## src/rtl/pipeline_skid_reg_if.sv

```systemverilog
// Handshake bundle for one elastic pipeline stage: upstream side, downstream
// side, stall/squash controls and the occupancy status.
interface pipeline_skid_reg_if #(
  parameter int unsigned WIDTH = 32
);
  logic             in_valid;
  logic             in_ready;
  logic [WIDTH-1:0] in_data;
  logic             out_valid;
  logic             out_ready;
  logic [WIDTH-1:0] out_data;
  logic             flush;
  logic             freeze;
  logic [1:0]       occupancy;

  // Driver of the stage (upstream producer, downstream consumer, hazard unit)
  modport master (
    output in_valid, in_data, out_ready, flush, freeze,
    input  in_ready, out_valid, out_data, occupancy
  );

  // The stage register itself
  modport slave (
    input  in_valid, in_data, out_ready, flush, freeze,
    output in_ready, out_valid, out_data, occupancy
  );
endinterface

```

## src/rtl/pipeline_skid_reg.sv

```systemverilog
// Elastic pipeline stage register with valid/ready handshake, freeze (stall),
// flush (squash) and an optional skid entry so in_ready is registered.
module pipeline_skid_reg #(
  parameter int unsigned      WIDTH     = 32,
  parameter logic [WIDTH-1:0] NOP_VALUE = '0,
  parameter bit               SKID      = 1'b1
) (
  input logic                CLK,
  input logic                nRST,
  pipeline_skid_reg_if.slave bus
);

  typedef enum logic [1:0] {
    ST_EMPTY = 2'd0,
    ST_ONE   = 2'd1,
    ST_TWO   = 2'd2
  } state_e;

  state_e           state_q, state_d;
  logic [WIDTH-1:0] main_q, main_d;
  logic [WIDTH-1:0] skid_q, skid_d;

  logic main_valid;
  logic skid_valid;
  logic in_ready;
  logic push;
  logic pop;

  // Handshake gating and head-of-stage outputs derived from the held state
  always_comb begin
    main_valid = (state_q != ST_EMPTY);
    skid_valid = (state_q == ST_TWO);
    if (SKID) begin
      in_ready = ~skid_valid & ~bus.freeze;
    end else begin
      in_ready = ~bus.freeze & (~main_valid | bus.out_ready);
    end
    push = bus.in_valid & in_ready;
    pop  = main_valid & ~bus.freeze & bus.out_ready;
  end

  assign bus.in_ready  = in_ready;
  assign bus.out_valid = main_valid & ~bus.freeze;
  assign bus.out_data  = main_valid ? main_q : NOP_VALUE;
  assign bus.occupancy = {1'b0, main_valid} + {1'b0, skid_valid};

  // Next-state: flush beats freeze beats normal push/pop traffic
  always_comb begin
    state_d = state_q;
    main_d  = main_q;
    skid_d  = skid_q;
    if (bus.flush) begin
      state_d = ST_EMPTY;
      main_d  = NOP_VALUE;
      skid_d  = NOP_VALUE;
    end else if (!bus.freeze) begin
      case (state_q)
        ST_EMPTY: begin
          if (push) begin
            main_d  = bus.in_data;
            state_d = ST_ONE;
          end
        end
        ST_ONE: begin
          if (push && pop) begin
            main_d = bus.in_data;
          end else if (pop) begin
            state_d = ST_EMPTY;
          end else if (push && SKID) begin
            // Head is stalled: park the new entry behind it to keep FIFO order
            skid_d  = bus.in_data;
            state_d = ST_TWO;
          end
        end
        ST_TWO: begin
          if (pop) begin
            main_d  = skid_q;
            state_d = ST_ONE;
          end
        end
        default: begin
          state_d = ST_EMPTY;
        end
      endcase
    end
  end

  // State and payload registers, asynchronously cleared to the NOP bubble
  always_ff @(posedge CLK or negedge nRST) begin
    if (!nRST) begin
      state_q <= ST_EMPTY;
      main_q  <= NOP_VALUE;
      skid_q  <= NOP_VALUE;
    end else begin
      state_q <= state_d;
      main_q  <= main_d;
      skid_q  <= skid_d;
    end
  end

endmodule

```

## src/flat_wrapper.sv

```systemverilog
// flat-port wrapper written by rule: the top's interface ports become plain ports
module pipeline_skid_reg_flat 
#(
  parameter int unsigned      WIDTH     = 32,
  parameter logic [WIDTH-1:0] NOP_VALUE = '0,
  parameter bit               SKID      = 1'b1
)
  (CLK, nRST, bus_in_valid, bus_in_data, bus_out_ready, bus_flush, bus_freeze, bus_in_ready, bus_out_valid, bus_out_data, bus_occupancy);
  pipeline_skid_reg_if #(.WIDTH(WIDTH)) bus_i ();
  input logic CLK;
  input logic nRST;
  input wire logic [$bits(bus_i.in_valid)-1:0] bus_in_valid;
  input wire logic [$bits(bus_i.in_data)-1:0] bus_in_data;
  input wire logic [$bits(bus_i.out_ready)-1:0] bus_out_ready;
  input wire logic [$bits(bus_i.flush)-1:0] bus_flush;
  input wire logic [$bits(bus_i.freeze)-1:0] bus_freeze;
  output wire logic [$bits(bus_i.in_ready)-1:0] bus_in_ready;
  output wire logic [$bits(bus_i.out_valid)-1:0] bus_out_valid;
  output wire logic [$bits(bus_i.out_data)-1:0] bus_out_data;
  output wire logic [$bits(bus_i.occupancy)-1:0] bus_occupancy;
  assign bus_i.in_valid = bus_in_valid;
  assign bus_i.in_data = bus_in_data;
  assign bus_i.out_ready = bus_out_ready;
  assign bus_i.flush = bus_flush;
  assign bus_i.freeze = bus_freeze;
  assign bus_in_ready = bus_i.in_ready;
  assign bus_out_valid = bus_i.out_valid;
  assign bus_out_data = bus_i.out_data;
  assign bus_occupancy = bus_i.occupancy;
  pipeline_skid_reg #(.WIDTH(WIDTH), .NOP_VALUE(NOP_VALUE), .SKID(SKID)) u_core (.CLK(CLK), .nRST(nRST), .bus(bus_i));
endmodule
```

## config.mk

```make
export PLATFORM = asap7
export DESIGN_NAME = pipeline_skid_reg_flat
export DESIGN_NICKNAME = d
export VERILOG_FILES = /design/src/rtl/pipeline_skid_reg_if.sv /design/src/rtl/pipeline_skid_reg.sv /design/src/flat_wrapper.sv
export SDC_FILE = /design/constraint.sdc
export NUM_CORES = 1
export LEC_CHECK = 0
export ABC_AREA = 1
export ABC_CLOCK_PERIOD_IN_PS = 1010
export BUFFER_PORTS_ARGS = -buffer_cell BUFx2_ASAP7_75t_R
export CAP_MARGIN = 20
export CORE_ASPECT_RATIO = 1.25
export CORE_MARGIN = 2.5
export CORE_UTILIZATION = 50
export CORNER = WC
export CTS_CLUSTER_SIZE = 25
export DETAILED_ROUTE_END_ITERATION = 7
export MAX_ROUTING_LAYER = M5
export PLACE_DENSITY = 0.73
export SLEW_MARGIN = 10
export SYNTH_ARGS = -nofsm -noshare
export SYNTH_HDL_FRONTEND = slang
export SYNTH_SLANG_ARGS = --single-unit
```

## constraint.sdc

```tcl
# times in ps, capacitances in fF
create_clock -name CLK -period 1010 [get_ports CLK]
set_input_delay 202 -clock CLK [delete_from_list [all_inputs] [get_ports CLK]]
set_output_delay 202 -clock CLK [all_outputs]
set_load 5 [all_outputs]
```

---- Yosys cells after proc, flatten, opt, wreduce, memory -nomap -nowiden ----
Index checks and enable logic that the tools add are counted.
Widths: inputs -> output; s select.
cells by class
  add/subtract/negate cells ............... 1
  equality and inequality tests ........... 10
  multiplexer cells ....................... 20
  bitwise operators ....................... 6
  reductions and logical operators ........ 9
operators by type and width
  operator            number
  $mux 32             11
  $pmux 32 s3         1
  $reduce_and 5->1    3
  $mux 2              7
  $ne 2x2->1 const B  3
  $ne 3x2->1 const B  2
  $ne 3x3->1 const B  2
  $pmux 2 s3          1
  $reduce_bool 2->1   3
  $and 1x1->1         4
  $ne 4x2->1 const B  1
  $reduce_bool 4->1   1
  $add 1x1->2         1
  $eq 2x1->1 const B  1
  $eq 2x2->1 const B  1
  $logic_not 2->1     1
  $not 1->1           2
  $logic_and 1x1->1   1
word-level totals
  flip-flop bits (word level) ............. 66
  input port bits ......................... 38
  output and inout port bits .............. 36
  word-level logic and storage cells ...... 49

---- Logic depth before layout (Yosys ltp) ----
Gate-level depths: netlist (run 1).
  depth in word-level cells ............... 10
  depth in mapped cells ................... 9
  gate-level depth less buffers ........... 7

---- Worst setup path after synthesis (run 1) ----
No wires, ideal clock.
  path type ............................... input port to flip-flop
  from .................................... input port bus_flush
  to ...................................... register u_core.skid_q[0]
  library setup time ...................... 38.4 ps
  arrival time ............................ 468.6 ps
  data required time ...................... 971.6 ps
  slack ................................... 502.9 ps
  cell stages on the path ................. 8
  path buffers ............................ 3
  path through ............................ BUFx2 > NOR2x1 > AND2x2 > AND3x1 > BUFx3 > BUFx12f > NAND2x2 > OAI21x1
on the way
  cells in the longest elaborated chain, start to end .. 2
  elaborated cells between the ends (all ways) .. 7
  classes of those cells .................. eq/ne: 3; mux: 1; reduce/logical: 3
ends and longest elaborated chain
  what                                                              line                     text
  from (decl)                                                       flat_wrapper.sv:15       input wire logic [$bits(bus_i.flush)-1:0] bus_flush;
  $ne 2x2->1 (no line) / $reduce_bool 2->1 (equally long branches)  --
  $reduce_and 5->1 (no line)                                        --
  to (signal assigned)                                              pipeline_skid_reg.sv:97  skid_q <= skid_d;
  to (decl)                                                         pipeline_skid_reg.sv:21  logic [WIDTH-1:0] skid_q, skid_d;
Several ways; a longest one is shown, not always the timed one.
A chain may end at the register's enable or synchronous reset.

---- Final worst setup path (run 1) ----
  from .................................... register u_core.state_q[1]
  to ...................................... output port bus_out_data[13]
on the way
  cells in the longest elaborated chain, start to end .. 2
ends and longest elaborated chain
  what                    line                     text
  from (decl)             pipeline_skid_reg.sv:19  state_e state_q, state_d;
  from (signal assigned)  pipeline_skid_reg.sv:95  state_q <= state_d;
  $reduce_bool 2->1       pipeline_skid_reg.sv:31  main_valid = (state_q != ST_EMPTY);
  $mux 32                 pipeline_skid_reg.sv:44  assign bus.out_data = main_valid ? main_q : NOP_VALUE;
  to (decl)               flat_wrapper.sv:19       output wire logic [$bits(bus_i.out_data)-1:0] bus_out_data;
No other way between the ends.

==> results of run 1 <==
## power groups by stage
stage | sequential (W) | clock [W] | combinational, W
global route | 0.0000693 | 0.0000477 | 0.000102
finish | 0.0000685 | 0.0000450 | 0.0000962
global placement | 0.0000695 | 0 | 0.0000967
detailed placement | 0.0000697 | 0 | 0.0000975
CTS | 0.0000685 | 0.0000454 | 0.0000977
floorplan | 0.0000675 | 0 | 0.0000881
## sequential cells by signal, indices dropped and copies added (netlist names)
register and count:
u_core.state_q 2, u_core.main_q 32, u_core.skid_q 32
## layer usage
metal  routed length (um)  part of all wire
M5                     65             0.054
M2                    411              0.34
M6                      0                 0
M7                      0                 0
M3                    595              0.50
M4                    121              0.10
## critical path: cells and delay by family, from the launching register on
| kind | cells | cell delay [ps] |
|---|---|---|
| simple gates | 2 | 154 |
| flops | 1 | 142 |
| buf+inv | 2 | 166 |
## through the flow
| step | util | area, um2 | setup slack [ps] |
|---|---|---|---|
| final | 0.597 | 69.4 | 247 |
| after global routing | 0.597 | 69.4 | 224 |
| after CTS | 0.597 | 69.4 | 250 |
| after detailed placement | 0.582 | 67.6 | 259 |
| after global placement | 0.582 | 67.6 | 265 |
| after floorplan | - | 63.3 | 503 |
## layout by cell type (no fill, tap or decap), types with 6 or more instances in the layout
cell / synthesis / layout
AO21x1: 66 / 66
BUFx2: 14 / 79
DFFASRHQNx1: 66 / 66
BUFx4: 0 / 9
OAI21x1: 100 / 100
TIEHIx1: 1 / 66
AOI21x1: 6 / 6
NAND2x2: 34 / 34
INVx1: 69 / 68
NOR2x1: 36 / 36
## worst min path at each step
stage                                        from                       endpoint  cells past startpoint
CTS                  u_core.skid_q[2]$_DFFE_PN0P_   u_core.skid_q[2]$_DFFE_PN0P_                      1
detailed placement   u_core.skid_q[2]$_DFFE_PN0P_   u_core.skid_q[2]$_DFFE_PN0P_                      1
floorplan            u_core.skid_q[0]$_DFFE_PN0P_   u_core.skid_q[0]$_DFFE_PN0P_                      1
global placement    u_core.skid_q[12]$_DFFE_PN0P_  u_core.skid_q[12]$_DFFE_PN0P_                      1
finish              u_core.skid_q[23]$_DFFE_PN0P_  u_core.skid_q[23]$_DFFE_PN0P_                      1
global route        u_core.skid_q[13]$_DFFE_PN0P_  u_core.skid_q[13]$_DFFE_PN0P_                      1
## final cells by class
cell class	instances	area, um2
Clock buffer	14	1.72
Clock inverter	1	0.0729
Fill cell	684	46.7
Inverter	73	3.30
Multi-Input combinational cell	257	27.8
Sequential cell	66	25.0
Tap cell	88	2.57
Tie cell	66	2.89
Timing Repair Buffer	81	5.98
## cell families after synthesis
| family | Yosys count |
|---|---|
| AO/OA/AOI/OAI | 174 |
| buffers and inverters | 105 |
| flip-flops | 66 |
| other | 1 |
| AND/OR/NAND/NOR | 83 |
==> flow_summary.toml, run 1 <==
[yosys]
yosysSeqAreaShare = 0.414
synthFlopType = "DFFASRHQNx1"
syn_area_um2 = 60.5
avgSynthCellArea_um2 = 0.141
synthCells = 429
yosysTopAreaCellShare = 0.414
yosysTopAreaCell = "DFFASRHQNx1"
yosys_warnings = 1
synth.ff_latch_count = 66
synthArstFlopShare = 1.00
synth.distinct_cells = 21
synth_compound_area_frac = 0.303
synthMostInstantiatedCell = "OAI21x1"
synthAdderAreaFrac = 0
synth_xor_xnor_area_share = 0
synth.top_cells.by_area = "DFFASRHQNx1 (41%), OAI21x1 (19%), AO21x1 (9.5%)"
synth_comb_area_leader = "compound AO/OA/AOI/OAI gates"
synthSimpleGateAreaFrac = 0.157
synth_common_cells = "OAI21x1 (100), INVx1 (69), AO21x1 (66), DFFASRHQNx1 (66), NOR2x1 (36)"

[global_routing]
first_global_vias = 3727
grt_max_degree = 37
overflow = 0
grtUsagem3 = 0.115
top_usage_layer = "M2"
grt.m4_usage = 0.0242
grt_pass1_wl_mm = 1.93
grtUsagem2 = 0.117
grt_usage = 0.0746

[clocking]
cts_setup_buffers = 0
cts_sinks = 66
cts_tree = "built"
cts.repair.resized = 0
cts_buffer_depth = 2
cts-root-buf = "BUFx4"
clk_pin_slew_worst_paths_ps = 31
hold_buffers = 0
clk_latency_ps = 90
cts_max_level = 3
cts_made_buffers = 9

[placed_design]
placed_cells = 631
dp_hpwl_um = 891
gp_congestion = 0.584
portBuffers = 73

[timing]
period_needed_ps = 763
rsz0062_at_grt = "no"
setup-tns-final_ps = 0
slew_violations = 0
relSlewSlack = 0.264
final-setup-viol-count = 0
holdWs_ps = 79.9
tightest_slew_ps = 236
finClkSkew_ps = 6.10
fmax_mhz = 1310
period_share = 0.755
finalHoldViolCount = 0

[power_and_ir_drop]
pwr-share-seq = 0.327
p_clk_frac = 0.214
comb_power_share = 0.459
vdd_drop_max_v = 0.00114
p_per_area_nw_per_um2 = 3020
swShare = 0.453
finalPower_w = 0.000210
leakagePower_nw = 673
p_int_w = 0.000114
switchingPower_w = 0.0000950

[routing]
vias = 3926
ant_nets = 0
wl_per_cell_um = 1.85
viasPerCell = 6.08
drt_wl_total_mm = 1.19
drtPass1Iterations = 4
first_iter_violations = 92
drc = 0

[flow_run]
maxCapViolCount = 0

[setup_path]
crit_path_end_kind = "primary output"
path_class = "reg2out"
endpoint = "bus_out_data[13]"
path_cells = "AND2x2 > BUFx2 > NOR2x1 > BUFx2"
critPathMaxFanout = 17
r2r_slack_ps = 409
reg2reg_from = "u_core.state_q[1]$_DFFE_PN0P_"
critPathLaunch = "u_core.state_q[1]$_DFFE_PN0P_"
r2r_cells = 7
cp.arrival_ps = 561
r2r-end = "u_core.main_q[5]$_DFFE_PN0P_"
worst_ep_required_time_ps = 808
cpMostUsedCell = "BUFx2"
critPathMaxStageDelay_ps = 142
critPathSlowestCell = "DFFASRHQNx1"
startpoint_type = "flip-flop"

[layout]
drive_above_1_share = 0.254
antenna_cells = 0
fin_nets = 592
stdcell_count = 646
area_growth_pct = 14.7

[outcome]
status = "finished, final reports clean"

[die]
fp.dieH_um = 17.3
num_io_pins = 74
initial_core_util = 0.521
fp-row-count = 44
die_area_um2 = 257
dieWidth_um = 14.8
coreArea_um2 = 116

[hold_path]
hp-class = "reg2reg"
Note: power is estimated with default switching activity, not from simulation.
==> run 2: changes to the inputs <==
--- a/config.mk
+++ b/config.mk
@@ -6,7 +6,7 @@
 export NUM_CORES = 1
 export LEC_CHECK = 0
 export ABC_AREA = 1
-export ABC_CLOCK_PERIOD_IN_PS = 1010
+export ABC_CLOCK_PERIOD_IN_PS = 750
 export BUFFER_PORTS_ARGS = -buffer_cell BUFx2_ASAP7_75t_R
 export CAP_MARGIN = 20
 export CORE_ASPECT_RATIO = 1.25
==> constraint.sdc (replaced) <==
# times in ps, capacitances in fF
create_clock -name CLK -period 750 [get_ports CLK]
set_input_delay 150 -clock CLK [delete_from_list [all_inputs] [get_ports CLK]]
set_output_delay 150 -clock CLK [all_outputs]
set_load 5 [all_outputs]
==> flow_summary.toml, run 2 (synthesized netlist as in run 1, its figures left out) <==
[layout]
fin_nets = 595
area_growth_pct = 15.6
drive_above_1_share = 0.260
fin_area_um2 = 69.9
final_cell_mix = "OAI21x1 (100), BUFx2 (78), INVx1 (68)"
antenna_cells = 0
final_common_cell = "OAI21x1"
largestRegisters = "u_core.main_q x32, u_core.skid_q x32, u_core.state_q x2"

[timing]
holdWs_ps = 79.4
relSlewSlack = 0.172
tightest_slew_ps = 265
period_needed_ps = 656
setup-tns-final_ps = 0
fmax_mhz = 1520
final-setup-viol-count = 0
slew_violations = 0
period_share = 0.875
rsz0062_at_grt = "no"
finClkSkew_ps = 5.86
finalHoldViolCount = 0

[hold_path]
hp-class = "reg2reg"
min_delay_path_depth = 1

[global_routing]
first_global_vias = 3753
overflow = 0
grt_max_degree = 44
grt_pass1_wl_mm = 1.91
grt_usage = 0.0736

[placed_design]
gp_congestion = 0.589
portBuffers = 73
dpl_cell_area_um2 = 68.0
dp_hpwl_um = 894

[routing]
drtPass1Iterations = 4
vias = 3949
drc = 0
viasPerCell = 6.08
drt_wl_total_mm = 1.19
first_iter_violations = 64
wl_per_cell_um = 1.83
ant_nets = 0

[setup_path]
critPathMaxFanout = 32
startpoint_type = "flip-flop"
critPathSlowestCell = "DFFASRHQNx1"
critPathMaxStageDelay_ps = 141
cp.arrival_ps = 506
worst_ep_required_time_ps = 600
path_cells = "AND2x2 > BUFx3 > NOR2x1 > BUFx2"
path_class = "reg2out"
r2r_cells = 8
crit_path_end_kind = "primary output"

[clocking]
cts-root-buf = "BUFx4"
cts.repair.resized = 0
cts_sinks = 66
cts_buffer_depth = 2
clk_pin_slew_worst_paths_ps = 33
cts_tree = "built"
hold_buffers = 0
cts_setup_buffers = 0
cts_max_level = 3
cts_made_buffers = 9
clk_latency_ps = 90

[power_and_ir_drop]
finalPower_w = 0.000285
leakagePower_nw = 690
p_per_area_nw_per_um2 = 4080
vdd_drop_max_v = 0.00208

[die]
num_io_pins = 74
fp-row-count = 44
die_area_um2 = 257
initial_core_util = 0.521
fp.dieH_um = 17.3
dieWidth_um = 14.8
coreArea_um2 = 116

[outcome]
status = "finished, final reports clean"

[flow_run]
maxCapViolCount = 0
run 2: cell count changes in the layout (fill, tap and decap cells not counted), sizes merged:
cell and change:
BUF +2, INV +2
run 2: final timing paths:
kind                                               startpoint                            end  slack [ps]
worst min register to register  u_core.skid_q[31]$_DFFE_PN0P_  u_core.skid_q[31]$_DFFE_PN0P_          79
min in group asynchronous                                nRST  u_core.state_q[1]$_DFFE_PN0P_          80
max in group asynchronous                                nRST   u_core.skid_q[8]$_DFFE_PN0P_         476
worst max-delay path            u_core.state_q[1]$_DFFE_PN0P_               bus_out_data[29]          94
worst max register to register  u_core.state_q[0]$_DFFE_PN0P_  u_core.main_q[26]$_DFFE_PN0P_         211
worst min-delay path            u_core.skid_q[31]$_DFFE_PN0P_  u_core.skid_q[31]$_DFFE_PN0P_          79
run 2: layout make-up:
cell class / instances / area, um2
fill: 655 / 46.2
multi-input combinational: 257 / 27.8
sequential: 66 / 25.0
timing repair buffer: 84 / 6.39
inverter: 73 / 3.30
tie: 66 / 2.89
tap: 88 / 2.57
clock buffer: 13 / 1.68
clock inverter: 3 / 0.219
run 2: critical path: cells and delay by family, from the launching register on:
kind | cells | cell delay (ps)
AND/OR/NAND/NOR | 2 | 101
flip-flops | 1 | 141
buffers and inverters | 2 | 142
run 2: per-stage QoR:
stage / setup WS, ps / util / instances
floorplan: 295 / - / 494
global placement: 143 / 0.586 / 634
detailed placement: 137 / 0.586 / 634
CTS: 102 / 0.602 / 650
global route: 74.3 / 0.602 / 650
finish: 94.1 / 0.602 / 650
run 2: report_power, final:
| group | total, W | internal, W | switching (W) |
|---|---|---|---|
| clock network | 0.0000628 | 0.0000338 | 0.0000289 |
| registers | 0.0000924 | 0.0000796 | 0.0000126 |
| logic | 0.000130 | 0.0000417 | 0.0000880 |
run 2: routing by layer:
layer	track usage	routed length, um	up-vias
M2	0.114	417	2133
M5	0.0275	73	0
M4	0.0225	110	54
M3	0.112	589	211
M1	-	-	1551
M7	-	0	-
M6	-	0	0
==> run 3: changes to the inputs <==
--- a/config.mk
+++ b/config.mk
@@ -5,7 +5,7 @@
 export SDC_FILE = /design/constraint.sdc
 export NUM_CORES = 1
 export LEC_CHECK = 0
-export ABC_AREA = 1
+export ABC_AREA = 0
 export ABC_CLOCK_PERIOD_IN_PS = 750
 export BUFFER_PORTS_ARGS = -buffer_cell BUFx2_ASAP7_75t_R
 export CAP_MARGIN = 20
==> flow_summary.toml, run 3 <==
[timing]
slew_violations = 0
tightest_slew_ps = 221
final-setup-viol-count = 0
fmax_mhz = 1690
finClkSkew_ps = 6.88
finalHoldViolCount = 0
period_share = 0.790
rsz0062_at_grt = "no"
period_needed_ps = 592
setup-tns-final_ps = 0
relSlewSlack = 0.310

[die]
coreArea_um2 = 110
fp-row-count = 43
num_io_pins = 74
initial_core_util = 0.518
dieWidth_um = 14.5
fp.dieH_um = 16.9
die_area_um2 = 246

[yosys]
yosysSeqAreaShare = 0.440
synthFlopType = "DFFASRHQNx1"
syn_area_um2 = 56.8
synth_common_cells = "INVx1 (68), DFFASRHQNx1 (66), OA21x2 (66)"
yosys_warnings = 1
yosysTopAreaCellShare = 0.440
avgSynthCellArea_um2 = 0.135
synthArstFlopShare = 1.00
synth.ff_latch_count = 66
yosysTopAreaCell = "DFFASRHQNx1"
synthMostInstantiatedCell = "INVx1"
synth.distinct_cells = 23
synthCells = 421
synth.top_cells.by_area = "DFFASRHQNx1 (44%), OA21x2 (12%), AO22x2 (7.7%)"

[clocking]
clk_latency_ps = 92
cts_sinks = 66
cts_buffer_depth = 2
clk_pin_slew_worst_paths_ps = 33
cts_max_level = 3
cts.repair.resized = 0
hold_buffers = 0
cts_tree = "built"
cts_made_buffers = 9
cts-root-buf = "BUFx4"
cts_setup_buffers = 0

[placed_design]
portBuffers = 73
gp_congestion = 0.591
placed_cells = 617
dp_hpwl_um = 952

[global_routing]
first_global_vias = 3918
grt_pass1_wl_mm = 2.13
overflow = 0
grt_max_degree = 49
grt_usage = 0.0870

[setup_path]
crit_buf_inv = 2
path_class = "reg2out"
path_cells = "AND2x2 > BUFx3 > NOR2x1 > BUFx2"
worst_ep_required_time_ps = 600
crit_family = "buffers and inverters"
r2r_cells = 6
startpoint_type = "flip-flop"
cp.arrival_ps = 442
critPathSlowestCell = "AND2x2"
crit_path_end_kind = "primary output"
worst-path-stages = 4
critPathMaxFanout = 20
critPathMaxStageDelay_ps = 98

[layout]
nFillCells = 648
final_common_cell = "BUFx2"
fin_util = 0.614
fin_nets = 580
multiInputGateArea_um2 = 25.5
stdcell_count = 633
drive_above_1_share = 0.439
antenna_cells = 0
final_cell_mix = "BUFx2 (84), INVx1 (66), OA21x2 (66), DFFASRHQNx1 (66), TIEHIx1 (66)"
ff_latch_area_um2 = 25.0
area_growth_pct = 18.5
largestRegisters = "u_core.main_q x32, u_core.skid_q x32, u_core.state_q x2"

[routing]
routed-wl-m4_um = 134
ant_nets = 0
drtPass1Iterations = 4
wl_m2_um = 453
drt_wl_total_mm = 1.33
drc = 0
first_iter_violations = 140
wl_per_cell_um = 2.11
dr_wl_m3_um = 671
viasPerCell = 6.67
vias = 4223

[outcome]
status = "finished, final reports clean"

[power_and_ir_drop]
p_per_area_nw_per_um2 = 2480
p_clk_frac = 0.406
pwr-share-seq = 0.359
finalPower_w = 0.000167
vdd_drop_max_v = 0.00123
switchingPower_w = 0.0000540
p_int_w = 0.000112
comb_power_share = 0.235
leakagePower_nw = 709
swShare = 0.323

[flow_run]
maxCapViolCount = 0

[hold_path]
min_delay_path_depth = 2
hp-class = "in2reg"
==> run 3: worst paths after layout <==
kind | slack [ps] | to | startpoint
setup / recovery | 158 | bus_out_data[23] | u_core.state_q[0]$_DFFE_PN0P_
hold / removal | 77 | u_core.state_q[1]$_DFFE_PN0P_ | bus_flush
setup reg to reg | 189 | u_core.main_q[5]$_DFFE_PN0P_ | u_core.state_q[1]$_DFFE_PN0P_
hold reg to reg | 100 | u_core.skid_q[0]$_DFFE_PN0P_ | u_core.skid_q[0]$_DFFE_PN0P_
max in group asynchronous | 491 | u_core.skid_q[29]$_DFFE_PN0P_ | nRST
min in group asynchronous | 94 | u_core.main_q[19]$_DFFE_PN0P_ | nRST
==> run 3: stage by stage <==
step           setup WS, ps  hold WS, ps  cell area, um2
6_report                158         77.0            67.4
3_5_place_dp            199         99.5            65.3
5_1_grt                 134         72.3            67.4
3_3_place_gp            209         99.4            65.3
4_1_cts                 151         75.4            67.4
2_1_floorplan           252         97.1            59.7
==> run 3: cell type report <==
| cell class | instances | area share |
|---|---|---|
| Sequential cell | 66 | 0.371 |
| Timing Repair Buffer | 86 | 0.0937 |
| Inverter | 69 | 0.0457 |
| Multi-Input combinational cell | 244 | 0.378 |
| Tie cell | 66 | 0.0429 |
| Clock buffer | 16 | 0.0307 |
| Tap cell | 86 | 0.0372 |
==> run 3: cells by family (layout without fill, tap and decap cells) <==
family,count (synthesis),after routing,synth area share
other,1,66,0.000769
and+or+nand+nor,75,75,0.117
buffers and inverters,110,171,0.111
DFF,66,66,0.440
xor gates and xnor gates,1,1,0.00282
AOI/OAI and AO/OA,168,168,0.329
==> run 3: metal layers <==
metal  share of wire  GRT usage  vias to the layer above
M3              0.50      0.138                      251
M1                 -          -                     1600
M4              0.10     0.0203                       59
M2              0.34      0.139                     2313
M7                 0          -                        -
M5             0.056     0.0280                        0
M6                 0          -                        0
==> run 3: power groups by stage <==
stage / Clock (W) / Combinational, W / Sequential (W)
3_3_place_gp: 0 / 0.0000392 / 0.0000613
4_1_cts: 0.0000677 / 0.0000395 / 0.0000600
6_report: 0.0000677 / 0.0000393 / 0.0000599
5_1_grt: 0.0000708 / 0.0000416 / 0.0000602
2_1_floorplan: 0 / 0.0000309 / 0.0000609
3_5_place_dp: 0 / 0.0000394 / 0.0000614
